`config.mk`:
```
export PLATFORM = ihp-sg13g2
export DESIGN_NAME = mult_div_unit_flat
export DESIGN_NICKNAME = d
export VERILOG_FILES = /design/src/rtl/mult_div_unit_pkg.sv /design/src/rtl/mult_div_unit_if.sv /design/src/rtl/mult_div_unit_signfix.sv /design/src/rtl/mult_div_unit.sv /design/src/flat_wrapper.sv
export SDC_FILE = /design/constraint.sdc
export NUM_CORES = 1
export LEC_CHECK = 0
export BUFFER_PORTS_ARGS = -buffer_cell sg13g2_buf_2
export CORE_MARGIN = 25
export CORE_UTILIZATION = 46
export DETAILED_ROUTE_END_ITERATION = 7
export PLACE_DENSITY_LB_ADDON = 0.08
export SKIP_CTS_REPAIR_TIMING = 1
export SLEW_MARGIN = 20
export SYNTH_ARGS = -nofsm -noshare
export SYNTH_HDL_FRONTEND = slang
export SYNTH_SLANG_ARGS = --single-unit
```
`constraint.sdc`:
```
create_clock -name clk -period 3.3 [get_ports clk]
set_input_delay 0.165 -clock clk [delete_from_list [all_inputs] [get_ports clk]]
set_output_delay 0.165 -clock clk [all_outputs]
set_load 0.01 [all_outputs]
```
`src/rtl/mult_div_unit_pkg.sv`:
```
// ---------------------------------------------------------------------------
// mult_div_pkg
//
// Purpose : Shared definitions for the iterative multiply/divide unit. The
//           CPU control unit imports the op encodings from here so that the
//           value it drives on `op` always agrees with the datapath.
//
// Contents: OP_MULT / OP_DIV   operation select encodings
//           ITERATIONS         number of shift steps per operation
//           state_t, ST_*      control FSM state encodings
// ---------------------------------------------------------------------------
package mult_div_pkg;

    // Operation select carried on the `op` input.
    localparam logic OP_MULT = 1'b0;
    localparam logic OP_DIV  = 1'b1;

    // One shift step per operand bit at the default 32-bit width.
    localparam int ITERATIONS = 32;

    // Control FSM states, kept as plain constants so older tools and the
    // control-unit decoder can compare against them directly.
    typedef logic [1:0] state_t;

    localparam state_t ST_IDLE   = 2'd0;
    localparam state_t ST_MULT   = 2'd1;
    localparam state_t ST_DIV    = 2'd2;
    localparam state_t ST_FINISH = 2'd3;

endpackage

```
`src/rtl/mult_div_unit_if.sv`:
```
// ---------------------------------------------------------------------------
// mult_div_unit_if
//
// Purpose : Bundles the launch handshake, operands and results exchanged
//           between the CPU control/datapath and the multiply/divide unit.
//
// Signals : start     launch request (sampled only while the unit is idle)
//           op        0 = MULT, 1 = DIV (sampled with start)
//           a, b      two's-complement operands (sampled with start)
//           hi, lo    result registers (product halves or remainder/quotient)
//           busy      operation in flight
//           done      one-cycle pulse, hi/lo valid in the same cycle
//           div_zero  one-cycle pulse for a DIV launched with b == 0
//
// Modports: master  CPU side, drives the request and reads results
//           slave   the unit itself
// ---------------------------------------------------------------------------
interface mult_div_unit_if #(
    parameter int WIDTH = 32
);

    logic             start;
    logic             op;
    logic [WIDTH-1:0] a;
    logic [WIDTH-1:0] b;
    logic [WIDTH-1:0] hi;
    logic [WIDTH-1:0] lo;
    logic             busy;
    logic             done;
    logic             div_zero;

    modport master (
        output start,
        output op,
        output a,
        output b,
        input  hi,
        input  lo,
        input  busy,
        input  done,
        input  div_zero
    );

    modport slave (
        input  start,
        input  op,
        input  a,
        input  b,
        output hi,
        output lo,
        output busy,
        output done,
        output div_zero
    );

endinterface

```
`src/rtl/mult_div_unit_signfix.sv`:
```
// ---------------------------------------------------------------------------
// mult_div_signfix
//
// Purpose : Combinational conditional two's-complement negate. Used both to
//           take operand magnitudes (negate = sign bit) and to restore the
//           sign of a result after the unsigned iteration (negate = result
//           sign flag).
//
// Ports   : value   [WIDTH-1:0]  input word
//           negate               1 = output the two's-complement negation
//           result  [WIDTH-1:0]  value or -value
// ---------------------------------------------------------------------------
module mult_div_signfix #(
    parameter int WIDTH = 32
) (
    input  logic [WIDTH-1:0] value,
    input  logic             negate,
    output logic [WIDTH-1:0] result
);

    // Negating the most negative number wraps back to itself, which is the
    // correct unsigned magnitude (2^(WIDTH-1)) for the datapath.
    assign result = negate ? (~value + WIDTH'(1)) : value;

endmodule

```
`src/rtl/mult_div_unit.sv`:
```
// ---------------------------------------------------------------------------
// mult_div_unit
//
// Purpose : Iterative signed multiply/divide unit feeding the HI/LO inputs of
//           the register-file write-data mux. MULT yields the exact signed
//           64-bit product; DIV yields a quotient truncated toward zero and a
//           remainder carrying the dividend's sign. Both take a fixed 33
//           cycles from the start edge to the done pulse. A DIV with a zero
//           divisor is refused in IDLE and reported with a div_zero pulse.
//
// Ports   : clk     rising-edge clock
//           reset   synchronous, active-low
//           bus     mult_div_unit_if.slave (start/op/a/b in,
//                   hi/lo/busy/done/div_zero out)
// ---------------------------------------------------------------------------
module mult_div_unit
    import mult_div_pkg::*;
#(
    parameter int WIDTH = 32
) (
    input  logic           clk,
    input  logic           reset,
    mult_div_unit_if.slave bus
);

    localparam int                CNT_W     = $clog2(WIDTH);
    localparam logic [CNT_W-1:0]  LAST_ITER = CNT_W'(WIDTH - 1);

    state_t               state;
    logic [CNT_W-1:0]     count;
    logic                 op_reg;
    logic [WIDTH-1:0]     mag_a;
    logic [WIDTH-1:0]     mag_b;
    logic                 neg_lo;
    logic                 neg_hi;
    logic [2*WIDTH-1:0]   acc;
    logic [WIDTH-1:0]     hi_reg;
    logic [WIDTH-1:0]     lo_reg;
    logic                 done_reg;
    logic                 div_zero_reg;

    logic [WIDTH-1:0]     abs_a;
    logic [WIDTH-1:0]     abs_b;
    logic [2*WIDTH-1:0]   prod_fixed;
    logic [WIDTH-1:0]     quot_fixed;
    logic [WIDTH-1:0]     rem_fixed;

    logic [WIDTH:0]       mult_sum;
    logic [2*WIDTH-1:0]   mult_next;
    logic [WIDTH:0]       div_trial;
    logic [2*WIDTH-1:0]   div_next;

    // Operand magnitudes are taken straight from the bus so they can be
    // latched on the same edge that accepts start.
    mult_div_signfix #(.WIDTH(WIDTH)) u_abs_a (
        .value  (bus.a),
        .negate (bus.a[WIDTH-1]),
        .result (abs_a)
    );

    mult_div_signfix #(.WIDTH(WIDTH)) u_abs_b (
        .value  (bus.b),
        .negate (bus.b[WIDTH-1]),
        .result (abs_b)
    );

    // The product is negated as one 64-bit word so the borrow propagates
    // from LO into HI.
    mult_div_signfix #(.WIDTH(2*WIDTH)) u_fix_prod (
        .value  (acc),
        .negate (neg_lo),
        .result (prod_fixed)
    );

    // Quotient and remainder carry independent signs, so they are fixed up
    // separately.
    mult_div_signfix #(.WIDTH(WIDTH)) u_fix_quot (
        .value  (acc[WIDTH-1:0]),
        .negate (neg_lo),
        .result (quot_fixed)
    );

    mult_div_signfix #(.WIDTH(WIDTH)) u_fix_rem (
        .value  (acc[2*WIDTH-1:WIDTH]),
        .negate (neg_hi),
        .result (rem_fixed)
    );

    // Shift-add step. The multiplier sits in the low half of acc and is
    // consumed from bit 0 while the partial product grows in the high half;
    // the extra carry bit of the addition becomes the new top bit after the
    // right shift.
    assign mult_sum  = {1'b0, acc[2*WIDTH-1:WIDTH]} + {1'b0, mag_a};
    assign mult_next = acc[0] ? {mult_sum, acc[WIDTH-1:1]}
                              : {1'b0, acc[2*WIDTH-1:WIDTH], acc[WIDTH-1:1]};

    // Restoring division step. acc holds {remainder, dividend/quotient}.
    // The remainder shifted left by one needs WIDTH+1 bits; the top bit of
    // the trial difference is set exactly when the subtraction would go
    // negative, in which case the shifted remainder is kept unchanged.
    assign div_trial = acc[2*WIDTH-1:WIDTH-1] - {1'b0, mag_b};
    assign div_next  = div_trial[WIDTH] ? {acc[2*WIDTH-2:0], 1'b0}
                                        : {div_trial[WIDTH-1:0], acc[WIDTH-2:0], 1'b1};

    // Control FSM, iteration counter and all result registers. IDLE accepts
    // a launch (or refuses a divide by zero), MULT/DIV run one step per
    // cycle for WIDTH cycles, and FINISH applies the sign fix-up, loads
    // HI/LO and pulses done. hi/lo are touched only in FINISH, so an abort
    // by reset or a divide-by-zero never leaves a partial result.
    always_ff @(posedge clk) begin
        if (!reset) begin
            state        <= ST_IDLE;
            count        <= '0;
            op_reg       <= OP_MULT;
            mag_a        <= '0;
            mag_b        <= '0;
            neg_lo       <= 1'b0;
            neg_hi       <= 1'b0;
            acc          <= '0;
            hi_reg       <= '0;
            lo_reg       <= '0;
            done_reg     <= 1'b0;
            div_zero_reg <= 1'b0;
        end else begin
            done_reg     <= 1'b0;
            div_zero_reg <= 1'b0;

            case (state)
                ST_IDLE: begin
                    if (bus.start) begin
                        if (bus.op == OP_DIV && bus.b == '0) begin
                            div_zero_reg <= 1'b1;
                        end else begin
                            op_reg <= bus.op;
                            mag_a  <= abs_a;
                            mag_b  <= abs_b;
                            neg_lo <= bus.a[WIDTH-1] ^ bus.b[WIDTH-1];
                            neg_hi <= bus.a[WIDTH-1];
                            count  <= '0;
                            if (bus.op == OP_MULT) begin
                                acc   <= {{WIDTH{1'b0}}, abs_b};
                                state <= ST_MULT;
                            end else begin
                                acc   <= {{WIDTH{1'b0}}, abs_a};
                                state <= ST_DIV;
                            end
                        end
                    end
                end

                ST_MULT: begin
                    acc   <= mult_next;
                    count <= count + CNT_W'(1);
                    if (count == LAST_ITER) begin
                        state <= ST_FINISH;
                    end
                end

                ST_DIV: begin
                    acc   <= div_next;
                    count <= count + CNT_W'(1);
                    if (count == LAST_ITER) begin
                        state <= ST_FINISH;
                    end
                end

                ST_FINISH: begin
                    if (op_reg == OP_MULT) begin
                        hi_reg <= prod_fixed[2*WIDTH-1:WIDTH];
                        lo_reg <= prod_fixed[WIDTH-1:0];
                    end else begin
                        hi_reg <= rem_fixed;
                        lo_reg <= quot_fixed;
                    end
                    done_reg <= 1'b1;
                    state    <= ST_IDLE;
                end

                default: begin
                    state <= ST_IDLE;
                end
            endcase
        end
    end

    // busy follows the state directly, so it drops in the same cycle that
    // done rises and a new start can be accepted right away.
    assign bus.busy     = (state != ST_IDLE);
    assign bus.hi       = hi_reg;
    assign bus.lo       = lo_reg;
    assign bus.done     = done_reg;
    assign bus.div_zero = div_zero_reg;

endmodule

```
`src/flat_wrapper.sv`:
```
// flat-port wrapper written by rule: the top's interface ports become plain ports
module mult_div_unit_flat import mult_div_pkg::*;
#(
    parameter int WIDTH = 32
)
  (clk, reset, bus_start, bus_op, bus_a, bus_b, bus_hi, bus_lo, bus_busy, bus_done, bus_div_zero);
  mult_div_unit_if #(.WIDTH(WIDTH)) bus_i ();
  input  logic clk;
  input  logic reset;
  input wire logic [$bits(bus_i.start)-1:0] bus_start;
  input wire logic [$bits(bus_i.op)-1:0] bus_op;
  input wire logic [$bits(bus_i.a)-1:0] bus_a;
  input wire logic [$bits(bus_i.b)-1:0] bus_b;
  output wire logic [$bits(bus_i.hi)-1:0] bus_hi;
  output wire logic [$bits(bus_i.lo)-1:0] bus_lo;
  output wire logic [$bits(bus_i.busy)-1:0] bus_busy;
  output wire logic [$bits(bus_i.done)-1:0] bus_done;
  output wire logic [$bits(bus_i.div_zero)-1:0] bus_div_zero;
  assign bus_i.start = bus_start;
  assign bus_i.op = bus_op;
  assign bus_i.a = bus_a;
  assign bus_i.b = bus_b;
  assign bus_hi = bus_i.hi;
  assign bus_lo = bus_i.lo;
  assign bus_busy = bus_i.busy;
  assign bus_done = bus_i.done;
  assign bus_div_zero = bus_i.div_zero;
  mult_div_unit #(.WIDTH(WIDTH)) u_core (.clk(clk), .reset(reset), .bus(bus_i));
endmodule
```
# [Yosys cells after proc, flatten, opt, wreduce, memory -nomap -nowiden]
# Cells that the tools add are included.
[op_classes] n_mux=23 n_eq_ne=7 n_reduce_logical=12 addsub=8 n_bitwise=7
[ops] cell="64-bit 2-to-1 mux" n=5
[ops] cell="32-bit 2-to-1 mux" n=7
[ops] cell="64-bit one-hot mux with 3 select lines" n=1
[ops] cell="32-bit by 1-bit adder with 32-bit output, second input constant" n=4
[ops] cell="32-bit inverter" n=4
[ops] cell="64-bit by 1-bit adder with 64-bit output, second input constant" n=1
[ops] cell="64-bit inverter" n=1
[ops] cell="32-bit by 32-bit adder with 33-bit output" n=1
[ops] cell="33-bit by 32-bit subtractor with 33-bit output" n=1
[ops] cell="32-bit logical NOT" n=1
[ops] cell="3-bit AND reduction" n=5
[ops] cell="5-bit 2-to-1 mux" n=2
[ops] cell="5-bit one-hot mux with 2 select lines" n=1
[ops] cell="2-bit 2-to-1 mux" n=4
[ops] cell="2-bit one-hot mux with 3 select lines" n=1
[ops] cell="5-bit by 1-bit adder with 5-bit output, second input constant" n=1
[ops] cell="5-bit == test, second input constant" n=1
[ops] cell="2-bit == test, second input constant" n=2
[ops] cell="2-bit inequality test, second input constant" n=2
[ops] cell="2-bit nonzero test" n=2
[ops] cell="3-bit nonzero test" n=1
[ops] cell="2-bit by 1-bit == test with 1-bit output, second input constant" n=1
[ops] cell="2-bit logical NOT" n=1
[ops] cell="1-bit 2-to-1 mux" n=2
[ops] cell="5 further kinds" n=5
[word_totals] input_bits=68 out_inout_bits=67 word_cells=69 regBits=204

# [Depth between registers and ports, before layout]
# Gate-level depths: netlist of the first run.
[logic_depth] depth_word=7 ltp_mapped=21 ltp_nobuf=14

# [Modules after synthesis]
# From an unflattened synthesis of the first run, not the netlist that was laid out.
[hier_totals] cells_unflattened=2508 hier_area_um2=33147.1
[by_module_without_submodules] mod="mult_div_unit" cells_each=1888 seq_area_each_um2=9993.7 instances=1 area_per_inst_um2=26199.7
[by_module_without_submodules] mod="mult_div_signfix at u_core.u_abs_a ..." cells_each=98 seq_area_each_um2=0.0 instances=4 area_per_inst_um2=1103.2
[by_module_without_submodules] mod="mult_div_signfix at u_core.u_fix_prod" cells_each=228 seq_area_each_um2=0.0 instances=1 area_per_inst_um2=2534.7

# [Worst setup path before layout of the first run]
# Ideal clock, no wire load.
[synth_timing] path_type="register -> register" startpoint="reg u_core.acc[0]" endpoint="reg u_core.hi_reg[31] (netlist: u_core.bus.hi[31])" period_less_slack_ns=2.611 required_ns=3.172 n_path_buf=6 setup_time_ns=0.128 path_stages_with_launch=21 path_slack_ns=0.689 arrival_ns=2.483 path_cell_list="dfrbpq_1 -> buf_8 -> or4_1 -> buf_4 -> or4_1 -> nor4_2 -> and4_1 -> buf_2 -> nand3_1 -> buf_4 -> or4_1 -> buf_4 -> a21oi_2 -> nand3_1 -> nor3_2 -> nand3_1 -> buf_2 -> nor4_2 -> a21oi_1 -> xnor2_1 -> o21ai_1"
[synth_via] elab_chain_cells=4
[synth_lines] element="start, declared" line_no="mult_div_unit.sv:36" text="logic [2*WIDTH-1:0] acc;"
[synth_lines] element="start signal, assigned" line_no="mult_div_unit.sv:141" text="acc <= {{WIDTH{1'b0}}, abs_b};"
[synth_lines] element="start signal, assigned" line_no="mult_div_unit.sv:144" text="acc <= {{WIDTH{1'b0}}, abs_a};"
[synth_lines] element="start signal, assigned" line_no="mult_div_unit.sv:152" text="acc <= mult_next;"
[synth_lines] element="64-bit inverter" line_no="mult_div_unit_signfix.sv:23" text="assign result = negate ? (~value + WIDTH'(1)) : value;"
[synth_lines] element="64-bit by 1-bit adder with 64-bit output" line_no="mult_div_unit_signfix.sv:23"
[synth_lines] element="64-bit 2-to-1 mux" line_no="mult_div_unit_signfix.sv:23"
[synth_lines] element="32-bit 2-to-1 mux" line_no="mult_div_unit.sv:168" text="if (op_reg == OP_MULT) begin"
[synth_lines] element="end signal, assigned" line_no="mult_div_unit.sv:169" text="hi_reg <= prod_fixed[2*WIDTH-1:WIDTH];"
[synth_lines] element="end signal, assigned" line_no="mult_div_unit.sv:172" text="hi_reg <= rem_fixed;"
[synth_lines] element="end, declared" line_no="mult_div_unit.sv:37" text="logic [WIDTH-1:0] hi_reg;"
# No other way between the ends.
# A chain may end at the register's enable or synchronous reset.

# [Final worst setup path of the first run]
[layout_timing] startpoint="reg u_core.acc[1]" endpoint="reg u_core.hi_reg[25] (netlist: u_core.bus.hi[25])"
# Same word-level chain as after synthesis.

==> impl_metrics.env, run 1 <==
export IMPL_tns_ps=0
export IMPL_hold_path_class="primary input to flop"
export IMPL_endpoint_kind="flop"
export IMPL_fin_crit_sh=0.8966
export IMPL_grt_pass1_vias=15130
export IMPL_ys_seq_area_frac=0.3414
export IMPL_num_fill_cells=3746
export IMPL_p_leak_nw=2015
export IMPL_drt_first_iter_violations=919
export IMPL_drc=0
export IMPL_place_area_um2=31110
export IMPL_fp_coreArea_um2=62750
export IMPL_arrival_ps=3130
export IMPL_wl_per_cell_um=28.28
export IMPL_syn_inst=2221
export IMPL_maxSlewViolCount=0
export IMPL_vias=15090
export IMPL_fmax_mhz=338.0
export IMPL_clkTransAtPathRegs_ps=30
export IMPL_grt_pass1_wl_mm=106.8
export IMPL_rsz0062_at_grt="no"
export IMPL_slew_headroom=0.7389
export IMPL_hpwl_mm=58.26
export IMPL_track_usage=0.1004
export IMPL_nWellTaps=0
export IMPL_antenna_found_initial=0
export IMPL_skew_ps=14.63
export IMPL_top_register="u_core.acc"
export IMPL_drtPass1Iterations=7
export IMPL_nets=2568
export IMPL_max_slew_worst_pin_slew_ps=654.7
export IMPL_final_cells=2501
export IMPL_placedCellCount=2463
export IMPL_cts_tree="built"
export IMPL_gp_congestion=0.5148
export IMPL_synthDistinctLibCells=35
export IMPL_critPathKind="flop to flop"
export IMPL_hold_violations=0
export IMPL_clock_sinks=204
export IMPL_grt_overflow_total=0
export IMPL_path_max_fanout=8
export IMPL_min_period_ps=2959
export IMPL_die_y_um=302.3
export IMPL_finalWirelength_mm=70.72
export IMPL_dieArea_um2=91360
export IMPL_clk_latency_ps=320
export IMPL_cap_violations=0
export IMPL_start_util=0.4665
export IMPL_yosys_warnings=1
export IMPL_hold_path_depth=3
export IMPL_reg2regPathDepth=15
export IMPL_avgSynthCellArea_um2=13.18
export IMPL_setup_viol=0
export IMPL_cts_buffer_depth=3
export IMPL_finalPower_mw=8.155
export IMPL_cts_root_buf="buf_8"
export IMPL_num_rows=66
export IMPL_diodes=0
export IMPL_irDropWorstVdd_mv=8.325
export IMPL_portBuffers=134
export IMPL_grt_max_degree=9
export IMPL_drive_gt1_frac=0.07597
export IMPL_ys_seq_elements=204
export IMPL_vias_per_cell=6.035
export IMPL_netlist_area_um2=29270
export IMPL_outcome="finished, final reports clean"
export IMPL_drv_fanout=0
export IMPL_cp_data_required_time_ps=3470
export IMPL_area_delta_synth_final_pct=11.18
export IMPL_num_io_pins=135
export IMPL_ant_nets=0
export IMPL_start_kind="flop"
export IMPL_htreeDepth=2
export IMPL_largest_register_ffs=64
export IMPL_design_area_um2=32550
export IMPL_die_w_um=302.3
export IMPL_cts_buffers=31
export IMPL_power_density_nw_per_um2=250.6
[cell usage in the layout, fill, tap and decap left out, types with 13 or more instances in the layout]
cell type / synthesis / routed
mux4_1: 13 / 13
a221oi_1: 34 / 34
nor2_1: 239 / 239
or2_1: 30 / 30
buf_1: 227 / 180
inv_1: 74 / 74
a22oi_1: 43 / 43
nor4_1: 23 / 22
nor3_1: 66 / 66
dfrbpq_1: 204 / 204
or4_1: 14 / 14
o21ai_1: 244 / 244
nor2b_1: 35 / 35
a21oi_1: 155 / 155
tiehi: 1 / 204
xor2_1: 79 / 79
buf_16: 0 / 28
buf_2: 36 / 140
nand2b_1: 67 / 67
nand2_1: 291 / 291
nand3_1: 39 / 39
nand4_1: 16 / 16
and2_1: 40 / 40
mux2_1: 16 / 16
xnor2_1: 161 / 161
[report_power, final]
part / total [mW] / internal [mW] / switching (mW)
Sequential: 3.78 / 3.59 / 0.186
Clock: 2.11 / 1.34 / 0.769
Combinational: 2.27 / 0.936 / 1.33
Total: 8.16 / 5.87 / 2.29
[path summary, 6_finish.rpt]
kind,end,start,slack (ps)
max,u_core.bus.hi[25],u_core.acc[1],340
min,u_core.acc[23],reset,70
max reg2reg,u_core.bus.hi[25],u_core.acc[1],340
min reg2reg,u_core.bus.hi[3],u_core.bus.hi[3],280
[logic make-up (layout without fill, tap and decap cells)]
| group | Yosys count | in the layout | share of synthesized area |
|---|---|---|---|
| mux | 29 | 29 | 0.02684 |
| flops | 204 | 204 | 0.3414 |
| simple gates | 906 | 906 | 0.2606 |
| other cells | 1 | 204 | 0.0002479 |
| xor+xnor | 240 | 240 | 0.1190 |
| compound gates | 487 | 487 | 0.1613 |
| buf+inv | 354 | 431 | 0.09056 |
[layer usage]
layer / part of all wire / wire length (um) / global-route usage
Metal5: 0 / 0 / 0
Metal2: 0.52 / 37030 / 0.2477
Metal3: 0.44 / 30970 / 0.1587
Metal4: 0.038 / 2716 / 0.004630
[area by class of cell]
| cell class | instances | area (um2) | area share |
|---|---|---|---|
| repair buffers | 323 | 2638 | 0.08106 |
| inverters | 74 | 402.8 | 0.01238 |
| flip-flops and latches | 204 | 9994 | 0.3071 |
| multi-input cells | 1662 | 16630 | 0.5110 |
| clock buffers | 33 | 1388 | 0.04265 |
| clock inverters | 1 | 10.89 | 0.0003345 |
| tie cells | 204 | 1481 | 0.04549 |
[through the flow]
step / worst slack (ps) / util / hold WS, ps
finish: 341.4 / 0.5187 / 66.21
global route: 62.26 / 0.5187 / 55.97
CTS: 260.4 / 0.5180 / 34.65
detailed placement: 239.2 / 0.4957 / 274.9
global placement: 292.0 / 0.4957 / 270.1
floorplan: 689.1 / - / 263.9
[cells in the mapped netlist]
library cell  instances  area share
or3_1                11      0.0048
a221oi_1             34       0.017
xnor2_1             161       0.080
a21o_1               10      0.0043
nor2_1              239       0.059
nor2b_1              35       0.011
buf_4                14      0.0069
nand3_1              39       0.012
nor4_1               23      0.0086
inv_1                74       0.014
nand3b_1             11      0.0048
or4_1                14      0.0069
a21oi_2               1     0.00050
nand4_1              16      0.0060
buf_2                36       0.011
and2_1               40       0.012
nor4_2                5      0.0037
o21ai_1             244       0.076
buf_8                 3      0.0024
a21oi_1             155       0.048
and3_1                9      0.0039
mux4_1               13       0.017
nor3_1               66       0.020
nand2b_1             67       0.021
and4_1                4      0.0020
dfrbpq_1            204        0.34
or2_1                30      0.0093
nor3_2                3      0.0017
tiehi                 1     0.00025
nand2_2               3      0.0011
nand2_1             291       0.072
mux2_1               16      0.0099
xor2_1               79       0.039
buf_1               227       0.056
a22oi_1              43       0.016
[worst max-delay path, stage by stage (launching register included)]
cell and delay [ps]:
dfrbpq_1 230, or4_1 280, or4_1 210, nor4_2 150
and4_1 250, nand3_1 120, or4_1 320, a21oi_2 150
nand3_1 190, nor3_2 150, buf_1 160, nand3_1 180
nor4_1 150, nor2_1 70, xnor2_1 100, o21ai_1 90
Power figures use the tool's default switching activity.
==> run 2: changes to the inputs <==
Settings changed: RECOVER_POWER set to 50.
==> impl_metrics.env, run 2 (synthesized netlist as in run 1, its figures left out) <==
export IMPL_path_max_fanout=8
export IMPL_reg2reg_to="u_core.bus.hi[25]"
export IMPL_num_rows=66
export IMPL_grt_max_degree=9
export IMPL_hold_path_depth=3
export IMPL_hpwl_mm=58.26
export IMPL_cts_tree="built"
export IMPL_ant_nets=0
export IMPL_largest_register_ffs=64
export IMPL_cap_violations=0
export IMPL_placedCellCount=2463
export IMPL_arrival_ps=3160
export IMPL_holdCritStartpoint="reset"
export IMPL_power_density_nw_per_um2=251.7
export IMPL_wl_metal2_mm=37.03
export IMPL_area_delta_synth_final_pct=10.65
export IMPL_irDropWorstVdd_mv=8.321
export IMPL_path_buf_inv=1
export IMPL_metal4WireLength_mm=2.722
export IMPL_p_leak_nw=2016
export IMPL_start_util=0.4665
export IMPL_drt_first_iter_violations=886
export IMPL_timing_hold_ws_ps=66.46
export IMPL_grt_overflow_total=0
export IMPL_nWellTaps=0
export IMPL_cts_buffer_depth=3
export IMPL_clock_sinks=204
export IMPL_hold_path_class="primary input to flop"
export IMPL_cp_top_family="simple AND/OR/NAND/NOR gates"
export IMPL_final_common_cell="nand2_1"
export IMPL_most_common_layout_cells="293 x nand2_1, 248 x buf_1, 244 x o21ai_1"
export IMPL_portBuffers=134
export IMPL_drv_fanout=0
export IMPL_cts_root_buf="buf_8"
export IMPL_fmax_mhz=335.1
export IMPL_min_period_ps=2984
export IMPL_maxSlewViolCount=0
export IMPL_drive_gt1_frac=0.04718
export IMPL_slew_headroom=0.7289
export IMPL_rsz0062_at_grt="no"
export IMPL_finalWirelength_mm=70.67
export IMPL_grt_pass1_vias=15130
export IMPL_place_area_um2=31110
export IMPL_htreeDepth=2
export IMPL_nets=2568
export IMPL_track_usage=0.1004
export IMPL_num_io_pins=135
export IMPL_reg2regPathDepth=15
export IMPL_fin_crit_sh=0.9042
export IMPL_vias_per_cell=6.016
export IMPL_setup_viol=0
export IMPL_skew_ps=12.90
export IMPL_final_cells=2501
export IMPL_die_w_um=302.3
export IMPL_start_kind="flop"
export IMPL_crit_cells=15
export IMPL_drtPass1Iterations=7
export IMPL_num_fill_cells=3774
export IMPL_clk_latency_ps=310
export IMPL_wl_per_cell_um=28.26
export IMPL_worstPathCellList="or4_1 -> or4_1 -> nor4_2 -> and4_1 -> nand3_1 -> or4_1 -> a21oi_2 -> nand3_1 -> nor3_2 -> buf_1 -> nand3_1 -> nor4_1 -> nor2_1 -> xnor2_1 -> o21ai_1"
export IMPL_cts_buffers=31
export IMPL_drc=0
export IMPL_pre_cts_ws_ps=239.2
export IMPL_grt_pass1_wl_mm=106.8
export IMPL_die_y_um=302.3
export IMPL_metal3_length_mm=30.91
export IMPL_dieArea_um2=91360
export IMPL_tns_ps=0
export IMPL_reg2reg_slack_ps=320
export IMPL_outcome="finished, final reports clean"
export IMPL_critPathMaxStageDelay_ps=320
export IMPL_hold_violations=0
export IMPL_design_area_um2=32390
export IMPL_antenna_found_initial=0
export IMPL_cp_slowest_cell="or4_1"
export IMPL_setup_slack_ps=316.2
export IMPL_gp_congestion=0.5148
export IMPL_max_slew_worst_pin_slew_ps=679.8
export IMPL_vias=15050
export IMPL_worstReg2RegStart="u_core.acc[1]"
export IMPL_cp_data_required_time_ps=3470
export IMPL_endpoint_kind="flop"
export IMPL_final_util=0.5162
export IMPL_diodes=0
export IMPL_hold_path_end="u_core.acc[23]"
export IMPL_finalPower_mw=8.155
export IMPL_top_register="u_core.acc"
export IMPL_critPathKind="flop to flop"
export IMPL_clkTransAtPathRegs_ps=30
export IMPL_fp_coreArea_um2=62750
-- run 2: metal layers --
metal,GRT usage,part of all wire,vias to the layer above
Metal5,0,0.00011,-
Metal4,0.004630,0.039,3
Metal3,0.1587,0.44,355
Metal2,0.2477,0.52,6824
Metal1,-,-,7863
-- run 2: how the worst max path moves through the flow --
stage	start	end	slack [ps]
final	u_core.acc[1]	u_core.bus.hi[25]	320
after global routing	bus_b[0]	u_core.acc[7]	50
after CTS	u_core.acc[32]	u_core.acc[37]	260
after detailed placement	bus_a[0]	u_core.acc[31]	240
after global placement	bus_a[0]	u_core.acc[31]	290
after floorplan	u_core.acc[0]	u_core.bus.hi[31]	690
-- run 2: final cells by class --
class	count	area (um2)	area share
timing repair buffer	323	2509	0.07747
clock buffer	33	1388	0.04285
inverter	74	402.8	0.01243
multi-input combinational	1662	16610	0.5127
sequential	204	9994	0.3085
clock inverter	1	10.89	0.0003361
tie	204	1481	0.04571
-- run 2: where the power goes --
part | switching (mW) | internal, mW | total, mW
Combinational | 1.33 | 0.933 | 2.26
Clock | 0.772 | 1.34 | 2.11
Sequential | 0.186 | 3.59 | 3.78
-- run 2: worst register-to-register path, delay by kind of cell, from the launching register on --
| family | cells | stage delay, ps |
|---|---|---|
| compound gates | 2 | 240 |
| xor+xnor | 1 | 100 |
| buf+inv | 1 | 160 |
| flops | 1 | 230 |
| simple gates | 11 | 2100 |
==> run 3: changes to the inputs <==
Settings changed: CELL_PAD_IN_SITES_DETAIL_PLACEMENT set to 1, CELL_PAD_IN_SITES_GLOBAL_PLACEMENT set to 1.
==> impl_metrics.env, run 3 (synthesized netlist as in run 1, its figures left out) <==
export IMPL_reg2regPathDepth=16
export IMPL_grt_max_degree=9
export IMPL_critPathKind="flop to flop"
export IMPL_reg2reg_to="u_core.bus.hi[25]"
export IMPL_reg2reg_slack_ps=330
export IMPL_clk_latency_ps=320
export IMPL_slew_headroom=0.7574
export IMPL_num_rows=66
export IMPL_drt_first_iter_violations=887
export IMPL_grt_busiest_layer="Metal2"
export IMPL_die_y_um=302.3
export IMPL_wl_per_cell_um=30.65
export IMPL_cp_top_family="simple AND/OR/NAND/NOR gates"
export IMPL_most_common_layout_cells="291 x nand2_1, 251 x buf_1, 244 x o21ai_1"
export IMPL_area_delta_synth_final_pct=10.49
export IMPL_vias_per_cell=6.146
export IMPL_grt_overflow_total=0
export IMPL_outcome="finished, final reports clean"
export IMPL_nets=2568
export IMPL_min_period_ps=2972
export IMPL_hold_path_end="u_core.bus.div_zero"
export IMPL_fmax_mhz=336.4
export IMPL_seqCellArea_um2=9994
export IMPL_num_fill_cells=4593
export IMPL_skew_ps=7.826
export IMPL_setup_viol=0
export IMPL_antenna_found_initial=0
export IMPL_ant_nets=0
export IMPL_hold_path_depth=3
export IMPL_vias=15370
export IMPL_cap_violations=0
export IMPL_maxSlewViolCount=0
export IMPL_rsz0062_at_grt="no"
export IMPL_power_switching_share=0.2870
export IMPL_intPower_mw=5.855
export IMPL_drc=0
export IMPL_metal3_usage=0.1625
export IMPL_max_slew_worst_pin_slew_ps=608.2
export IMPL_grt_util_metal2=0.2753
export IMPL_drtPass1Iterations=6
export IMPL_final_common_cell="nand2_1"
export IMPL_power_density_nw_per_um2=254.0
export IMPL_power_switching_mw=2.358
export IMPL_drive_gt1_frac=0.04598
export IMPL_fin_crit_sh=0.9007
export IMPL_p_leak_nw=1778
export IMPL_drv_fanout=0
export IMPL_hpwl_mm=63.46
export IMPL_hold_path_class="primary input to flop"
export IMPL_cts_buffer_depth=3
export IMPL_portBuffers=134
export IMPL_grt_pass1_wl_mm=115.2
export IMPL_power_frac_clock=0.259
export IMPL_critPathMaxStageDelay_ps=270
export IMPL_final_util=0.5155
export IMPL_path_buf_inv=2
export IMPL_cts_root_buf="buf_8"
export IMPL_worstReg2RegStart="u_core.acc[1]"
export IMPL_path_max_fanout=8
export IMPL_worstPathCellList="or4_1 -> or4_1 -> nor4_1 -> and4_1 -> nand3_1 -> or4_1 -> buf_1 -> a21oi_1 -> nand3_1 -> nor3_2 -> buf_1 -> nand3_1 -> nor4_1 -> nor2_1 -> xnor2_1 -> o21ai_1"
export IMPL_diodes=0
export IMPL_start_util=0.4665
export IMPL_combPwrFrac=0.281
export IMPL_die_w_um=302.3
export IMPL_grt_pass1_vias=15920
export IMPL_fp_coreArea_um2=62750
export IMPL_p_seq_frac=0.460
export IMPL_nWellTaps=0
export IMPL_clkTransAtPathRegs_ps=30
export IMPL_startpoint="u_core.acc[1]"
export IMPL_cts_tree="built"
export IMPL_irDropWorstVdd_mv=7.072
export IMPL_track_usage=0.1087
export IMPL_htreeDepth=2
export IMPL_top_register="u_core.acc"
export IMPL_largest_register_ffs=64
export IMPL_clock_sinks=204
export IMPL_endpoint_kind="flop"
export IMPL_cp_slowest_cell="or4_1"
export IMPL_multiInputGateArea_um2=16590
export IMPL_tns_ps=0
export IMPL_gp_congestion=0.5085
export IMPL_use_metal4=0.009639
export IMPL_start_kind="flop"
export IMPL_dieArea_um2=91360
export IMPL_cp_data_required_time_ps=3490
export IMPL_cts_buffers=31
export IMPL_num_io_pins=135
export IMPL_holdCritStartpoint="bus_start"
export IMPL_arrival_ps=3160
export IMPL_finalWirelength_mm=76.66
export IMPL_hold_violations=0
run 3: per-layer routing:
layer,up-vias,wire length [um]
Metal1,7876,-
Metal2,7146,41170
Metal3,344,31920
Metal4,5,3550
Metal5,-,20
run 3: final cells by class:
type / instances / area share
multi-input cells: 1662 / 0.5130
inverters: 74 / 0.01245
repair buffers: 323 / 0.07651
clock inverters: 1 / 0.0003366
tie cells: 204 / 0.04577
clock buffers: 33 / 0.04291
flip-flops and latches: 204 / 0.3090
run 3: worst max-delay path by stage:
stage,endpoint,slack [ps],cells after the start
after floorplan,u_core.bus.hi[31],690,20
after global placement,u_core.acc[31],340,13
after detailed placement,u_core.acc[26],260,16
after CTS,u_core.acc[63],410,15
after global routing,u_core.mag_b[20],90,17
final,u_core.bus.hi[25],330,16
run 3: worst reg2reg max path, stage delays in order (launching register included):
cell	delay, ps
dfrbpq_1	230
or4_1	270
or4_1	200
nor4_1	190
and4_1	220
nand3_1	90
or4_1	220
buf_1	170
a21oi_1	190
nand3_1	160
nor3_2	140
buf_1	150
nand3_1	200
nor4_1	150
nor2_1	70
xnor2_1	100
o21ai_1	80
run 3: power groups by stage:
stage	combinational, mW	clock [mW]	sequential (mW)
final	2.31	2.13	3.78
after global routing	2.56	2.25	3.80
after CTS	2.30	2.15	3.78
after detailed placement	2.28	0	3.81
after global placement	2.22	0	3.80
after floorplan	1.90	0	3.65
run 3: metrics by stage:
stage | hold WS (ps) | area (um2) | setup WS [ps] | cells | total power, mW
2_1_floorplan | 263.9 | 30750 | 689.1 | 2424 | 5.542
5_1_grt | 36.54 | 32350 | 93.51 | 2501 | 8.606
3_5_place_dp | 276.3 | 31110 | 261.2 | 2467 | 6.081
4_1_cts | 46.60 | 32510 | 409.3 | 2501 | 8.220
6_report | 64.33 | 32350 | 327.6 | 2501 | 8.214
3_3_place_gp | 271.4 | 31100 | 339.6 | 2466 | 6.023
